===== src/rtl/clk_mon_pkg.sv =====
// clk_mon_pkg: shared types, constants and range helper for the clock activity monitor.
package clk_mon_pkg;
    localparam int DEF_CNT_W = 16;
    typedef logic [DEF_CNT_W-1:0] cnt_t;
    // Counters saturate at the low CNT_W bits of this value (CNT_W <= 32).
    localparam logic [31:0] CNT_MAX = '1;

    function automatic logic in_range(input logic [31:0] cnt, input logic [31:0] lo, input logic [31:0] hi);
        return (cnt >= lo) && (cnt <= hi);
    endfunction
endpackage


===== src/rtl/clk_mon_chan.sv =====
// clk_mon_chan: one monitored clock -- synchroniser, edge detect, saturating
// edge counter, lock hysteresis and registered ok/stuck/count.
module clk_mon_chan
    import clk_mon_pkg::*;
#(
    parameter int  SYNC_STAGES  = 2,
    parameter int  GOOD_WINDOWS = 3,
    parameter type cnt_t        = clk_mon_pkg::cnt_t
) (
    input  logic clk_sys,
    input  logic reset_n,
    input  logic enable,
    input  logic win_close,
    input  logic tick_in,
    input  cnt_t min_cnt,
    input  cnt_t max_cnt,
    output cnt_t count_out,
    output logic ok,
    output logic stuck
);
    localparam int   GR_W = $clog2(GOOD_WINDOWS + 1);
    localparam cnt_t SAT  = cnt_t'(CNT_MAX);

    logic [SYNC_STAGES-1:0] r_sync;
    logic                   r_prev;
    logic                   r_edge;
    cnt_t                   r_cnt;
    logic [GR_W-1:0]        r_good_run;
    cnt_t                   w_cnt_next;
    logic                   w_in;
    logic [GR_W-1:0]        w_gr_next;

    // Next count includes an edge pulse landing in the closing cycle.
    assign w_cnt_next = (r_edge && r_cnt != SAT) ? r_cnt + 1'b1 : r_cnt;
    assign w_in       = in_range(32'(w_cnt_next), 32'(min_cnt), 32'(max_cnt));
    assign w_gr_next  = (r_good_run == GR_W'(GOOD_WINDOWS)) ? r_good_run : r_good_run + 1'b1;

    always_ff @(posedge clk_sys) begin
        if (!reset_n) begin
            r_sync     <= '0;
            r_prev     <= 1'b0;
            r_edge     <= 1'b0;
            r_cnt      <= '0;
            r_good_run <= '0;
            count_out  <= '0;
            ok         <= 1'b0;
            stuck      <= 1'b0;
        end else begin
            r_sync <= {r_sync[SYNC_STAGES-2:0], tick_in};
            r_prev <= r_sync[SYNC_STAGES-1];
            r_edge <= r_sync[SYNC_STAGES-1] & ~r_prev;
            if (!enable) begin
                r_cnt      <= '0;
                r_good_run <= '0;
                ok         <= 1'b0;
            end else if (win_close) begin
                r_cnt      <= '0;
                count_out  <= w_cnt_next;
                stuck      <= (w_cnt_next == '0);
                r_good_run <= w_in ? w_gr_next : '0;
                ok         <= w_in && (w_gr_next == GR_W'(GOOD_WINDOWS));
            end else begin
                r_cnt <= w_cnt_next;
            end
        end
    end
endmodule


===== src/rtl/clk_activity_mon.sv =====
// clk_activity_mon: multi-channel clock activity/frequency monitor; owns the
// measurement window and packs per-channel results.
module clk_activity_mon
    import clk_mon_pkg::*;
#(
    parameter int CHANNELS     = 4,
    parameter int WINDOW       = 1024,
    parameter int CNT_W        = 16,
    parameter int GOOD_WINDOWS = 3,
    parameter int SYNC_STAGES  = 2
) (
    input  logic                      clk_sys,
    input  logic                      reset_n,
    input  logic                      enable,
    input  logic [CHANNELS-1:0]       tick_in,
    input  logic [CHANNELS*CNT_W-1:0] min_cnt,
    input  logic [CHANNELS*CNT_W-1:0] max_cnt,
    output logic [CHANNELS*CNT_W-1:0] count_out,
    output logic                      count_valid,
    output logic [CHANNELS-1:0]       ok,
    output logic [CHANNELS-1:0]       stuck,
    output logic                      all_ok
);
    localparam int WCW = $clog2(WINDOW);

    logic [WCW-1:0] r_wcnt;
    logic           w_close;

    assign w_close = enable && (r_wcnt == WCW'(WINDOW - 1));
    assign all_ok  = &ok;

    always_ff @(posedge clk_sys) begin
        if (!reset_n) begin
            r_wcnt      <= '0;
            count_valid <= 1'b0;
        end else begin
            count_valid <= w_close;
            r_wcnt      <= (!enable || w_close) ? '0 : r_wcnt + 1'b1;
        end
    end

    for (genvar i = 0; i < CHANNELS; i++) begin : g_chan
        clk_mon_chan #(
            .SYNC_STAGES (SYNC_STAGES),
            .GOOD_WINDOWS(GOOD_WINDOWS),
            .cnt_t       (logic [CNT_W-1:0])
        ) u_chan (
            .clk_sys  (clk_sys),
            .reset_n  (reset_n),
            .enable   (enable),
            .win_close(w_close),
            .tick_in  (tick_in[i]),
            .min_cnt  (min_cnt[i*CNT_W +: CNT_W]),
            .max_cnt  (max_cnt[i*CNT_W +: CNT_W]),
            .count_out(count_out[i*CNT_W +: CNT_W]),
            .ok       (ok[i]),
            .stuck    (stuck[i])
        );
    end
endmodule


===== config.mk =====
export PLATFORM = ihp-sg13g2
export DESIGN_NAME = clk_activity_mon
export DESIGN_NICKNAME = d
export VERILOG_FILES = /design/src/rtl/clk_mon_pkg.sv /design/src/rtl/clk_mon_chan.sv /design/src/rtl/clk_activity_mon.sv
export SDC_FILE = /design/constraint.sdc
export NUM_CORES = 1
export LEC_CHECK = 0
export ABC_CLOCK_PERIOD_IN_PS = 6670
export BUFFER_PORTS_ARGS = -buffer_cell sg13g2_buf_4
export CELL_PAD_IN_SITES_DETAIL_PLACEMENT = 1
export CELL_PAD_IN_SITES_GLOBAL_PLACEMENT = 2
export CORE_MARGIN = 24
export CORE_UTILIZATION = 40
export CTS_CLUSTER_DIAMETER = 30
export CTS_CLUSTER_SIZE = 6
export DETAILED_ROUTE_END_ITERATION = 6
export GPL_TIMING_DRIVEN = 1
export PLACE_DENSITY = 0.89
export SYNTH_ARGS = -nofsm -noshare
export SYNTH_HDL_FRONTEND = slang
export SYNTH_SLANG_ARGS = --single-unit

===== constraint.sdc =====
create_clock -name clk_sys -period 6.67 [get_ports clk_sys]
set_clock_uncertainty 0.2 [all_clocks]
set_input_delay 1.334 -clock clk_sys [delete_from_list [all_inputs] [get_ports clk_sys]]
set_output_delay 1.334 -clock clk_sys [all_outputs]
set_load 0.01 [all_outputs]

; ---- After elaboration in Yosys (flattened, before gate mapping)
; Index checks and enable logic that the tools add are counted.
; W data, S select, Z words.
[classes]
addsub = 9
n_lt_le_gt_ge = 8
eq_ne = 13
muxes = 12
bitwise_logic = 10
n_reduce_logical = 24
[op_table]
columns = cell, n
row1 = $add A16 B1 Y16 const B, 4
row2 = $ge A16 B16 Y1, 4
row3 = $le A16 B16 Y1, 4
row4 = $logic_not A16 Y1, 4
row5 = $mux W16, 4
row6 = $ne A16 B16 Y1 const B, 4
row7 = $eq A2 B2 Y1 const B, 8
row8 = $mux W2, 8
row9 = $logic_and A1 B1 Y1, 13
row10 = $add A10 B1 Y10 const B, 1
row11 = $eq A10 B10 Y1 const B, 1
row12 = $add A2 B1 Y2 const B, 4
row13 = $not A1 Y1, 6
row14 = $and A1 B1 Y1, 4
row15 = $reduce_and A2 Y1, 2
row16 = $reduce_and A4 Y1, 1
row17 = $reduce_or A3 Y1, 1
row18 = $reduce_or A2 Y1, 1
row19 = $logic_not A1 Y1, 1
row20 = $logic_or A1 B1 Y1, 1
[word_totals]
register_bits = 171
in_bits = 135
out_inout_bits = 74
elab_cells = 110

; ---- Depth between registers and ports, before layout
; Gate-level depths: netlist of run 1.
[logic_depth]
depth_word = 6
depth_mapped = 16
mapped_depth_nobuf = 10

; ---- Hierarchy
; Synthesis of run 1 repeated with hierarchy kept, for this count alone.
[hier_totals]
cells_unflattened = 1911
area_unflattened_um2 = 25019.1
[modules_own_cells]
columns = mod, n_inst, cells_per_inst, area_each_um2
row1 = clk_mon_chan (g_chan[0].u_chan ...), 3, 461, 5965.4
row2 = clk_mon_chan (g_chan[3].u_chan), 1, 477, 6155.7
row3 = clk_activity_mon, 1, 51, 967.1

; ---- Worst setup path before layout of run 1
; No wires, ideal clock.
[synth_path]
path_kind = in2reg
from = input port max_cnt[52]
to = register g_chan[3].u_chan.ok
arrival_time_ps = 2501
required_time_ps = 6340
slack_ps = 3839
path_stages = 11
path_buffers = 1
cell_sequence = buf_1 xnor2_1 nand4_1 o21ai_1 o21ai_1 a221oi_1 and3_1 a221oi_1 a21oi_1 a21oi_1 nor3_1
[synth_between]
elab_chain_len = 3
[synth_lines]
columns = element, line
row1 = start: declaration, clk_activity_mon.sv:17  ; input logic [CHANNELS*CNT_W-1:0] max_cnt,
row2 = $le A16 B16 Y1, clk_mon_pkg.sv:9  ; return (cnt >= lo) && (cnt <= hi);
row3 = $logic_and A1 B1 Y1, clk_mon_pkg.sv:9
row4 = $logic_and A1 B1 Y1, clk_mon_chan.sv:61  ; ok <= w_in && (w_gr_next == GR_W'(GOOD_WINDOWS));
row5 = end signal: assignment, clk_mon_chan.sv:61
row6 = end: declaration, clk_mon_chan.sv:18  ; output logic ok,
; Every way passes these cells.
; A chain may end at the register's enable or synchronous reset.

; ---- Worst setup path after layout of run 1
[layout_path]
from = register g_chan[0].u_chan.r_cnt[15]
to = register g_chan[0].u_chan.ok
[layout_between]
elab_chain_len = 6
elab_cells_between_ends = 8
classes_between = 1 x add/sub / 2 x order compare / 1 x eq/ne / 1 x mux / 3 x reduce/logical
[layout_lines]
columns = element, line
row1 = start: declaration, clk_mon_chan.sv:27  ; cnt_t r_cnt;
row2 = start signal: assignment, clk_mon_chan.sv:63  ; r_cnt <= w_cnt_next;
row3 = branches (longest 2 deep; another with $add A16 B1 Y16), n/a
row4 = $mux W16 *, clk_mon_chan.sv:34  ; assign w_cnt_next = (r_edge && r_cnt != SAT) ? r_cnt + 1'b1 : r_cnt;
row5 = $ge A16 B16 Y1 or $le A16 B16 Y1 (tied branches), clk_mon_pkg.sv:9
row6 = $logic_and A1 B1 Y1 *, clk_mon_pkg.sv:9
row7 = $logic_and A1 B1 Y1 *, clk_mon_chan.sv:61
row8 = end signal: assignment, clk_mon_chan.sv:61
row9 = end: declaration, clk_mon_chan.sv:18
; Every way passes the cells marked *.

==> run metrics, run 1 <==
maximum VDD drop=2.792 mV; number of synthesized register bits=171; Antenna diodes=0; Period minus WS final=3215 ps; post-synth cell types=35; cell area after placement=27,340 sq um; global route overflow=0; hold wc startpoint=g_chan[1].u_chan.r_prev; area of combinational cells with multiple inputs=13,610 sq um; CP Max Fanout=8; pre-CTS worst setup slack=3514 ps; most used cells in the layout excluding fill and tap cells=sg13g2_buf_4, sg13g2_o21ai_1, sg13g2_dfrbpq_1, sg13g2_tiehi, sg13g2_nor2_1; height of the die=296.5 microns; CP cell instances=nand4_1 > nor4_1 > nor3_2 > xnor2_1 > nor4_1 > nor4_1 > o21ai_1 > a221oi_1 > nor3_1 > and2_1; Power per Cell Area=90.53 nW/um^2; number of well taps=0; register area share after synthesis=0.3393; largest net degree at the start of global routing=17; violation count after the first detailed-routing iteration=835; area share of the largest cell type after synthesis=0.3393; Post-Route Utilization=0.4741; max-capacitance violation count=0; insertion delay of the later-clocked pin in the worst-skew pair=380 ps; data required time of the critical path=6730 ps; Die Outline Area=87,890 sq um; vias per cell=6.224; unrepaired setup endpoints after global routing=false; Critical Path Source Type=flop; total power draw=2.617 mW; number of nets with antenna violations after routing=0; violations in the final reports=max-fanout violations; hold-fix buffers at CTS=0; Core Area=60,970 sq um; result of the run=finished, violations left; crit-path max cell delay=750 ps; via count of the first global-routing pass=13,960; type of the most critical hold path=flop to flop; Reg2Reg Launch Point=g_chan[0].u_chan.r_cnt[15]; arrival time reported for the critical path endpoint=3280 ps; first-pass GRT wire length=98,690 microns; portion of the clock cycle consumed by the worst path in the final layout=0.4820; leakage power=1951 nW; half-perimeter wire length after detailed placement=52,310 microns; CP endpoint kind=flop; total iterations of the first detailed-routing run=5; final total negative setup slack=0 ps; maximum achievable frequency=0.3110 GHz; leading cell type in the layout, fill and taps excluded=sg13g2_buf_4; initial antenna violation count=0; root buffer selected by CTS=sg13g2_buf_8; filler cell count in the final layout=4,426; horizontal extent of the die=296.5 microns; net count of the finished layout=2,278; clock transition time at the flip-flop clock pins of the worst setup and hold paths=30 ps; GRT Total Usage=0.09408; proportion of layout cells with a drive suffix above 1=0.1255; transition time at the pin with the least slew margin=816.7 ps; number of core rows=65; Mapped Avg Cell Area=13.23 sq um; non-filler instance count after layout=2,152; Critical-path top delay cell=sg13g2_nor4_1; dominant cell type by count on the critical path=sg13g2_nor4_1; post-detailed-route DRC marker count=0; Clock H-tree levels=5; number of standard cells after synthesis=1,866; Design Area, Final=28,910 sq um; library cell with the largest summed area after synthesis=sg13g2_dfrbpq_1; number of port buffers=208; final setup margin=3455 ps; top post-synthesis cells by area=sg13g2_dfrbpq_1, sg13g2_o21ai_1, sg13g2_nor2_1; Critical path origin=g_chan[0].u_chan.r_cnt[15]; Final Hold Fails=0; Top Family by Delay on Critical Path=simple AND/OR/NAND/NOR gates; Area Overhead vs Synth=17.07%; Relative slew margins=0.6743; starting utilization of the core area=0.4050; number of buffers created by CTS=49; critical path start-end classification=flop to flop; total standard cell area after synthesis=24,690 sq um; Post-Place Cells=2,092; per-cell routed wire length=29.71 microns; vias after detailed routing=13,390; sequential standard cell area=8377 sq um; endpoints failing setup=0; TritonCTS clock tree=done; post-cts resize count=0; max-fanout violation count=1; setup fix buffers added after clock tree synthesis=0; worst slack on hold paths=31.32 ps; clock sink count=171; largest buffer count on any clock path=3; Synth warnings=1; top flip-flop cell by instance count after synthesis=sg13g2_dfrbpq_1; count of pins on the block boundary=209; setup slack on the worst flop-to-flop path=3450 ps; final number of max-transition violations=0; final weighted congestion in routability-driven placement=0.5532; CP bufs+invs=0; Total Routed Length=63,940 microns
## power breakdown
| part | switching [mW] | internal [mW] |
|---|---|---|
| sequential | 0.00158 | 1.39 |
| combinational | 0.0773 | 0.0686 |
| clock | 0.358 | 0.717 |
| total | 0.436 | 2.18 |
## cell type report
cell class                 instances  area share
sequential                       171      0.2898
timing repair buffer             300      0.1275
tie                              171     0.04293
clock inverter                    11    0.002071
inverter                          79     0.01488
multi-input combinational       1371      0.4707
clock buffer                      49     0.05203
## synth_stat cells, types with 50 or more instances
cell / count
sg13g2_o21ai_1: 195
sg13g2_dfrbpq_1: 171
sg13g2_nor2_1: 165
sg13g2_nand2_1: 162
sg13g2_buf_1: 126
sg13g2_and2_1: 118
sg13g2_a21oi_1: 112
sg13g2_buf_2: 79
sg13g2_inv_1: 79
sg13g2_nand3_1: 71
sg13g2_nand4_1: 58
sg13g2_nor3_1: 55
sg13g2_xnor2_1: 51
sg13g2_a21o_1: 50
## per-layer routing
layer | GRT usage | wire (microns) | share of wire
Metal5 | 0 | 3 | 0.000047
Metal2 | 0.2324 | 33930 | 0.53
Metal3 | 0.1518 | 28730 | 0.45
Metal4 | 0.0001449 | 1272 | 0.020
## sequential cells by signal (all words and copies together), names as in the netlist
register                  count
g_chan.u_chan.count_out      64
g_chan.u_chan.r_cnt          64
r_wcnt                       10
g_chan.u_chan.r_good_run      8
g_chan.u_chan.r_sync          8
g_chan.u_chan.ok              4
g_chan.u_chan.r_edge          4
g_chan.u_chan.r_prev          4
g_chan.u_chan.stuck           4
count_valid                   1
## worst paths after layout
path | endpoint | cells after the start
worst max register to register | g_chan[0].u_chan.ok | 10
worst min-delay path | g_chan[1].u_chan.r_edge | 1
worst max-delay path | g_chan[0].u_chan.ok | 10
worst min register to register | g_chan[1].u_chan.r_edge | 1
## cells by family (layout without fill, tap and decap cells)
logic type / after synthesis / in the layout / share of synthesized area
flops: 171 / 171 / 0.3393
xor+xnor: 85 / 85 / 0.04997
buf+inv: 323 / 439 / 0.1093
mux: 26 / 26 / 0.01911
simple gates: 834 / 834 / 0.3071
other cells: 1 / 171 / 0.0002939
compound gates: 426 / 426 / 0.1749
Note: power is estimated with default switching activity, not from simulation.
==> run 2: changes to the inputs <==
Settings changed: ABC_CLOCK_PERIOD_IN_PS 6670 to 2900, CORE_UTILIZATION 40 to 33, PLACE_DENSITY 0.89 to 0.78.
Clock period 6.67 ns to 2.9 ns, I/O delays scaled along.
==> run metrics, run 2 (synthesis gave the netlist of run 1 again) <==
via count of the first global-routing pass=13,950 (was 13,960); root buffer selected by CTS=sg13g2_buf_8 (unchanged); biggest registers after layout=g_chan.u_chan.count_out x64, g_chan.u_chan.r_cnt x64, r_wcnt x10 (unchanged); setup slack on the worst flop-to-flop path=240 ps (was 3450 ps); per-cell routed wire length=30.51 microns (was 29.71 microns); final weighted congestion in routability-driven placement=0.5242 (was 0.5532); number of port buffers=208 (unchanged); final number of max-transition violations=0 (unchanged); result of the run=finished, violations left (unchanged); count of pins on the block boundary=209 (unchanged); Die Outline Area=103,400 sq um (was 87,890 sq um); largest buffer count on any clock path=3 (unchanged); Clock H-tree levels=5 (unchanged); data required time of the critical path=2980 ps (was 6730 ps); worst slack on hold paths=25.43 ps (was 31.32 ps); TritonCTS clock tree=done (unchanged); max-fanout violation count=1 (unchanged); Relative slew margins=0.8307 (was 0.6743); violation count after the first detailed-routing iteration=693 (was 835); Post-Place Cells=2,120 (was 2,092); initial antenna violation count=0 (unchanged); CP endpoint kind=flop (unchanged); proportion of layout cells with a drive suffix above 1=0.1278 (was 0.1255); vias after detailed routing=13,260 (was 13,390); Core Area=73,300 sq um (was 60,970 sq um); global route overflow=0 (unchanged); cell area after placement=27,590 sq um (was 27,340 sq um); Total Routed Length=66,600 microns (was 63,940 microns); first-pass GRT wire length=100,600 microns (was 98,690 microns); CP Max Fanout=7 (was 8); vias per cell=6.076 (was 6.224); total iterations of the first detailed-routing run=5 (unchanged); leading cell type in the layout, fill and taps excluded=sg13g2_buf_4 (unchanged); violations in the final reports=max-fanout violations (unchanged); Area Overhead vs Synth=18.25% (was 17.07%); GRT Total Usage=0.08382 (was 0.09408); starting utilization of the core area=0.3369 (was 0.4050); leakage power=2709 nW (was 1951 nW); post-detailed-route DRC marker count=0 (unchanged); top layer used by detailed routing=Metal4 (was Metal5); Critical Path Source Type=flop (unchanged); transition time at the pin with the least slew margin=424.5 ps (was 816.7 ps); total power draw=6.051 mW (was 2.617 mW); maximum VDD drop=4.994 mV (was 2.792 mV); Post-Route Utilization=0.3983 (was 0.4741); length of routed Metal3 wiring=30,240 microns (was 28,730 microns); Period minus WS final=2656 ps (was 3215 ps); arrival time reported for the critical path endpoint=2730 ps (was 3280 ps); critical path start-end classification=flop to flop (unchanged); Final Hold Fails=0 (unchanged); Metal4 WL=1314 microns (was 1272 microns); endpoints failing setup=0 (unchanged); final total negative setup slack=0 ps (unchanged); number of buffers created by CTS=49 (unchanged); clock transition time at the flip-flop clock pins of the worst setup and hold paths=30 ps (about the same); hold-fix buffers at CTS=0 (unchanged); portion of the clock cycle consumed by the worst path in the final layout=0.9157 (was 0.4820); filler cell count in the final layout=5,359 (was 4,426); most used cells in the layout excluding fill and tap cells=sg13g2_buf_4, sg13g2_o21ai_1, sg13g2_dfrbpq_1, sg13g2_tiehi, sg13g2_nor2_1 (unchanged); height of the die=321.5 microns (was 296.5 microns); type of the most critical hold path=flop to flop (unchanged); largest net degree at the start of global routing=17 (unchanged); Power per Cell Area=207.2 nW/um^2 (was 90.53 nW/um^2); pre-CTS worst setup slack=151.5 ps (was 3514 ps); unrepaired setup endpoints after global routing=false (unchanged); half-perimeter wire length after detailed placement=55,450 microns (was 52,310 microns); number of well taps=0 (unchanged); Metal2 Routed Length=35,050 microns (was 33,930 microns); number of core rows=71 (was 65); clock sink count=171 (unchanged); Antenna diodes=0 (unchanged); maximum achievable frequency=0.3766 GHz (was 0.3110 GHz); final setup margin=244.5 ps (was 3455 ps); insertion delay of the later-clocked pin in the worst-skew pair=400 ps (was 380 ps); max-capacitance violation count=0 (unchanged); net count of the finished layout=2,309 (was 2,278); non-filler instance count after layout=2,183 (was 2,152); number of nets with antenna violations after routing=0 (unchanged); horizontal extent of the die=321.5 microns (was 296.5 microns); Design Area, Final=29,200 sq um (was 28,910 sq um)
-- run 2: report_power, final --
part	total, mW	switching, mW	internal (mW)
sequential	3.21	0.00350	3.20
combinational	0.340	0.182	0.158
clock	2.50	0.849	1.65
-- run 2: what timing repair did --
item,in CTS,in global routing
resized for setup,0,2
endpoints found under the setup margin,0,6
setup buffers,0,3
-- run 2: path summary, 6_finish.rpt --
path	endpoint	depth (start not counted)	startpoint
setup / recovery	g_chan[0].u_chan.r_good_run[0]	11	g_chan[0].u_chan.r_cnt[6]
hold / removal	g_chan[0].u_chan.r_edge	1	g_chan[0].u_chan.r_prev
setup reg to reg	g_chan[0].u_chan.r_good_run[0]	11	g_chan[0].u_chan.r_cnt[6]
hold reg to reg	g_chan[0].u_chan.r_edge	1	g_chan[0].u_chan.r_prev
-- run 2: final cells by class --
type	count	area, sq um	area share
clock inverters	11	59.88	0.002051
multi-input cells	1371	13620	0.4666
clock buffers	49	1504	0.05152
flip-flops and latches	171	8377	0.2869
repair buffers	331	3961	0.1357
inverters	79	430.0	0.01473
tie cells	171	1241	0.04251
-- run 2: critical path, stage by stage, from the launching register on --
cell	delay (ps)
sg13g2_dfrbpq_1	250
sg13g2_nand4_1	300
sg13g2_nor4_1	240
sg13g2_buf_1	230
sg13g2_a21oi_1	180
sg13g2_or2_1	200
sg13g2_a221oi_1	150
sg13g2_a221oi_1	150
sg13g2_o21ai_1	210
sg13g2_a221oi_1	190
sg13g2_nor3_1	130
sg13g2_and2_1	110
-- run 2: metal layers --
layer | GRT usage | up-vias
Metal2 | 0.2052 | 6094
Metal5 | 0 | -
Metal1 | - | 6953
Metal4 | 0 | 0
Metal3 | 0.1367 | 216
==> run 3: changes to the inputs <==
Settings changed: ABC_CLOCK_PERIOD_IN_PS 2900 to 2350, CELL_PAD_IN_SITES_DETAIL_PLACEMENT 1 to 0, CELL_PAD_IN_SITES_GLOBAL_PLACEMENT 2 to 1, CORE_UTILIZATION 33 to 40, PLACE_DENSITY 0.78 to 0.77.
Clock period 2.9 ns to 2.35 ns, I/O delays scaled along.
==> run metrics, run 3 (synthesis gave the netlist of run 1 again) <==
post-detailed-route DRC marker count=0 (unchanged); violations in the final reports=max-fanout violations (unchanged); hold wc startpoint=g_chan[3].u_chan.r_prev (was g_chan[0].u_chan.r_prev); Clock H-tree levels=5 (unchanged); largest net degree at the start of global routing=17 (unchanged); Power per Cell Area=243.7 nW/um^2 (was 207.2 nW/um^2); endpoints failing setup=0 (unchanged); vias after detailed routing=13,920 (was 13,260); TritonCTS clock tree=done (unchanged); global route overflow=0 (unchanged); Reg2Reg Launch Point=g_chan[0].u_chan.r_cnt[5] (was g_chan[0].u_chan.r_cnt[6]); height of the die=296.5 microns (was 321.5 microns); transition time at the pin with the least slew margin=354.4 ps (was 424.5 ps); biggest registers after layout=g_chan.u_chan.count_out x64, g_chan.u_chan.r_cnt x64, r_wcnt x10 (unchanged); most used cells in the layout excluding fill and tap cells=sg13g2_buf_4, sg13g2_buf_1, sg13g2_o21ai_1, sg13g2_tiehi, sg13g2_dfrbpq_1 (was sg13g2_buf_4, sg13g2_o21ai_1, sg13g2_dfrbpq_1, sg13g2_tiehi, sg13g2_nor2_1); critical path start-end classification=flop to flop (unchanged); clock transition time at the flip-flop clock pins of the worst setup and hold paths=30 ps (about the same); type of the most critical hold path=flop to flop (unchanged); Core Area=60,970 sq um (was 73,300 sq um); clock sink count=171 (unchanged); Final Hold Fails=0 (unchanged); vias per cell=5.976 (was 6.076); arrival time reported for the critical path endpoint=2380 ps (was 2730 ps); Die Outline Area=87,890 sq um (was 103,400 sq um); portion of the clock cycle consumed by the worst path in the final layout=0.9823 (was 0.9157); GRT Total Usage=0.08997 (was 0.08382); number of buffers created by CTS=49 (unchanged); data required time of the critical path=2420 ps (was 2980 ps); starting utilization of the core area=0.4050 (was 0.3369); half-perimeter wire length after detailed placement=51,370 microns (was 55,450 microns); maximum achievable frequency=0.4332 GHz (was 0.3766 GHz); result of the run=finished, violations left (unchanged); Critical Path Source Type=flop (unchanged); Total Routed Length=62,240 microns (was 66,600 microns); first-pass GRT wire length=93,680 microns (was 100,600 microns); count of pins on the block boundary=209 (unchanged); Critical path origin=g_chan[0].u_chan.r_cnt[5] (was g_chan[0].u_chan.r_cnt[6]); CP Max Fanout=5 (was 7); initial antenna violation count=0 (unchanged); proportion of layout cells with a drive suffix above 1=0.1506 (was 0.1278); max-capacitance violation count=0 (unchanged); number of core rows=65 (was 71); insertion delay of the later-clocked pin in the worst-skew pair=380 ps (was 400 ps); number of nets with antenna violations after routing=0 (unchanged); number of port buffers=208 (unchanged); CP endpoint kind=flop (unchanged); Relative slew margins=0.8587 (was 0.8307); max-fanout violation count=1 (unchanged); leakage power=2059 nW (was 2709 nW); per-cell routed wire length=26.71 microns (was 30.51 microns); unrepaired setup endpoints after global routing=true (was false); horizontal extent of the die=296.5 microns (was 321.5 microns); worst slack on hold paths=30.08 ps (was 25.43 ps); largest buffer count on any clock path=3 (unchanged); final number of max-transition violations=0 (unchanged); Antenna diodes=0 (unchanged); Period minus WS final=2308 ps (was 2656 ps); root buffer selected by CTS=sg13g2_buf_8 (unchanged); Area Overhead vs Synth=23.49% (was 18.25%); via count of the first global-routing pass=13,730 (was 13,950); total power draw=7.430 mW (was 6.051 mW); final weighted congestion in routability-driven placement=0.5482 (was 0.5242); filler cell count in the final layout=3,675 (was 5,359); number of well taps=0 (unchanged); total iterations of the first detailed-routing run=4 (was 5); maximum VDD drop=10.80 mV (was 4.994 mV); net count of the finished layout=2,456 (was 2,309); violation count after the first detailed-routing iteration=877 (was 693)
-- run 3: changes by cell type in the layout (fill, tap and decap cells not counted), moves of 5 or more --
cell and delta:
sg13g2_buf_1 +102, sg13g2_and3_1 -5, sg13g2_buf_4 +6, sg13g2_and3_2 +5, sg13g2_dfrbpq_1 -6, sg13g2_buf_2 +37
sg13g2_nor4_1 -5, sg13g2_nor4_2 +5, sg13g2_dfrbpq_2 +6
-- run 3: layout make-up --
type / count / area (sq um) / area share
clock buffer: 49 / 1504 / 0.04933
clock inverter: 11 / 59.88 / 0.001964
inverter: 79 / 430.0 / 0.01410
multi-input combinational: 1371 / 13710 / 0.4497
sequential: 171 / 8388 / 0.2751
tie: 171 / 1241 / 0.04070
timing repair buffer: 478 / 5157 / 0.1691
-- run 3: power breakdown --
group          internal, mW  switching, mW
Sequential             3.95        0.00379
Combinational         0.201          0.220
Clock                  2.04           1.01
Total                  6.19           1.24
-- run 3: final timing paths --
check	to	slack, ps	cells after the start
max	g_chan[0].u_chan.ok	40	15
min	g_chan[3].u_chan.r_edge	30	1
max reg2reg	g_chan[0].u_chan.ok	40	15
min reg2reg	g_chan[3].u_chan.r_edge	30	1
-- run 3: metal layers --
metal	global-route usage	wire, microns	vias up	share of wire
Metal1	-	-	7225	-
Metal3	0.1489	28290	361	0.45
Metal2	0.2156	32070	6335	0.52
Metal5	0	1	-	0.000016
Metal4	0.001981	1875	2	0.030
-- run 3: critical path, cell delays in order, from the launching register on --
cell and delay (ps):
sg13g2_dfrbpq_1 180, sg13g2_nand4_1 200, sg13g2_buf_2 140, sg13g2_nor4_2 120, sg13g2_buf_2 140, sg13g2_nand3_1 110, sg13g2_mux2_2 190, sg13g2_buf_1 70
sg13g2_buf_2 90, sg13g2_nand2_1 80, sg13g2_a221oi_1 150, sg13g2_o21ai_1 80, sg13g2_a221oi_1 180, sg13g2_buf_2 140, sg13g2_nor3_1 50, sg13g2_and2_1 80
-- run 3: stage by stage --
| step | util | setup slack, ps | instances | instance area [sq um] | TNS (ps) |
|---|---|---|---|---|---|
| floorplan | - | 182.3 | 2036 | 25930 | 0 |
| global placement | 0.4622 | -4.607 | 2200 | 28180 | -6.354 |
| detailed placement | 0.4622 | -29.79 | 2200 | 28180 | -88.75 |
| CTS | 0.4889 | 22.51 | 2267 | 29810 | 0 |
| global route | 0.5001 | -74.43 | 2330 | 30490 | -359.6 |
| finish | 0.5001 | 41.56 | 2330 | 30490 | 0 |
-- run 3: repair_timing --
item,4_1_cts,5_1_grt
setup buffers,7,61
endpoints found under the setup margin,3,15
hold buffers,0,2
resized for setup,1,49
hold endpoints to repair,0,2
pin swaps,2,50
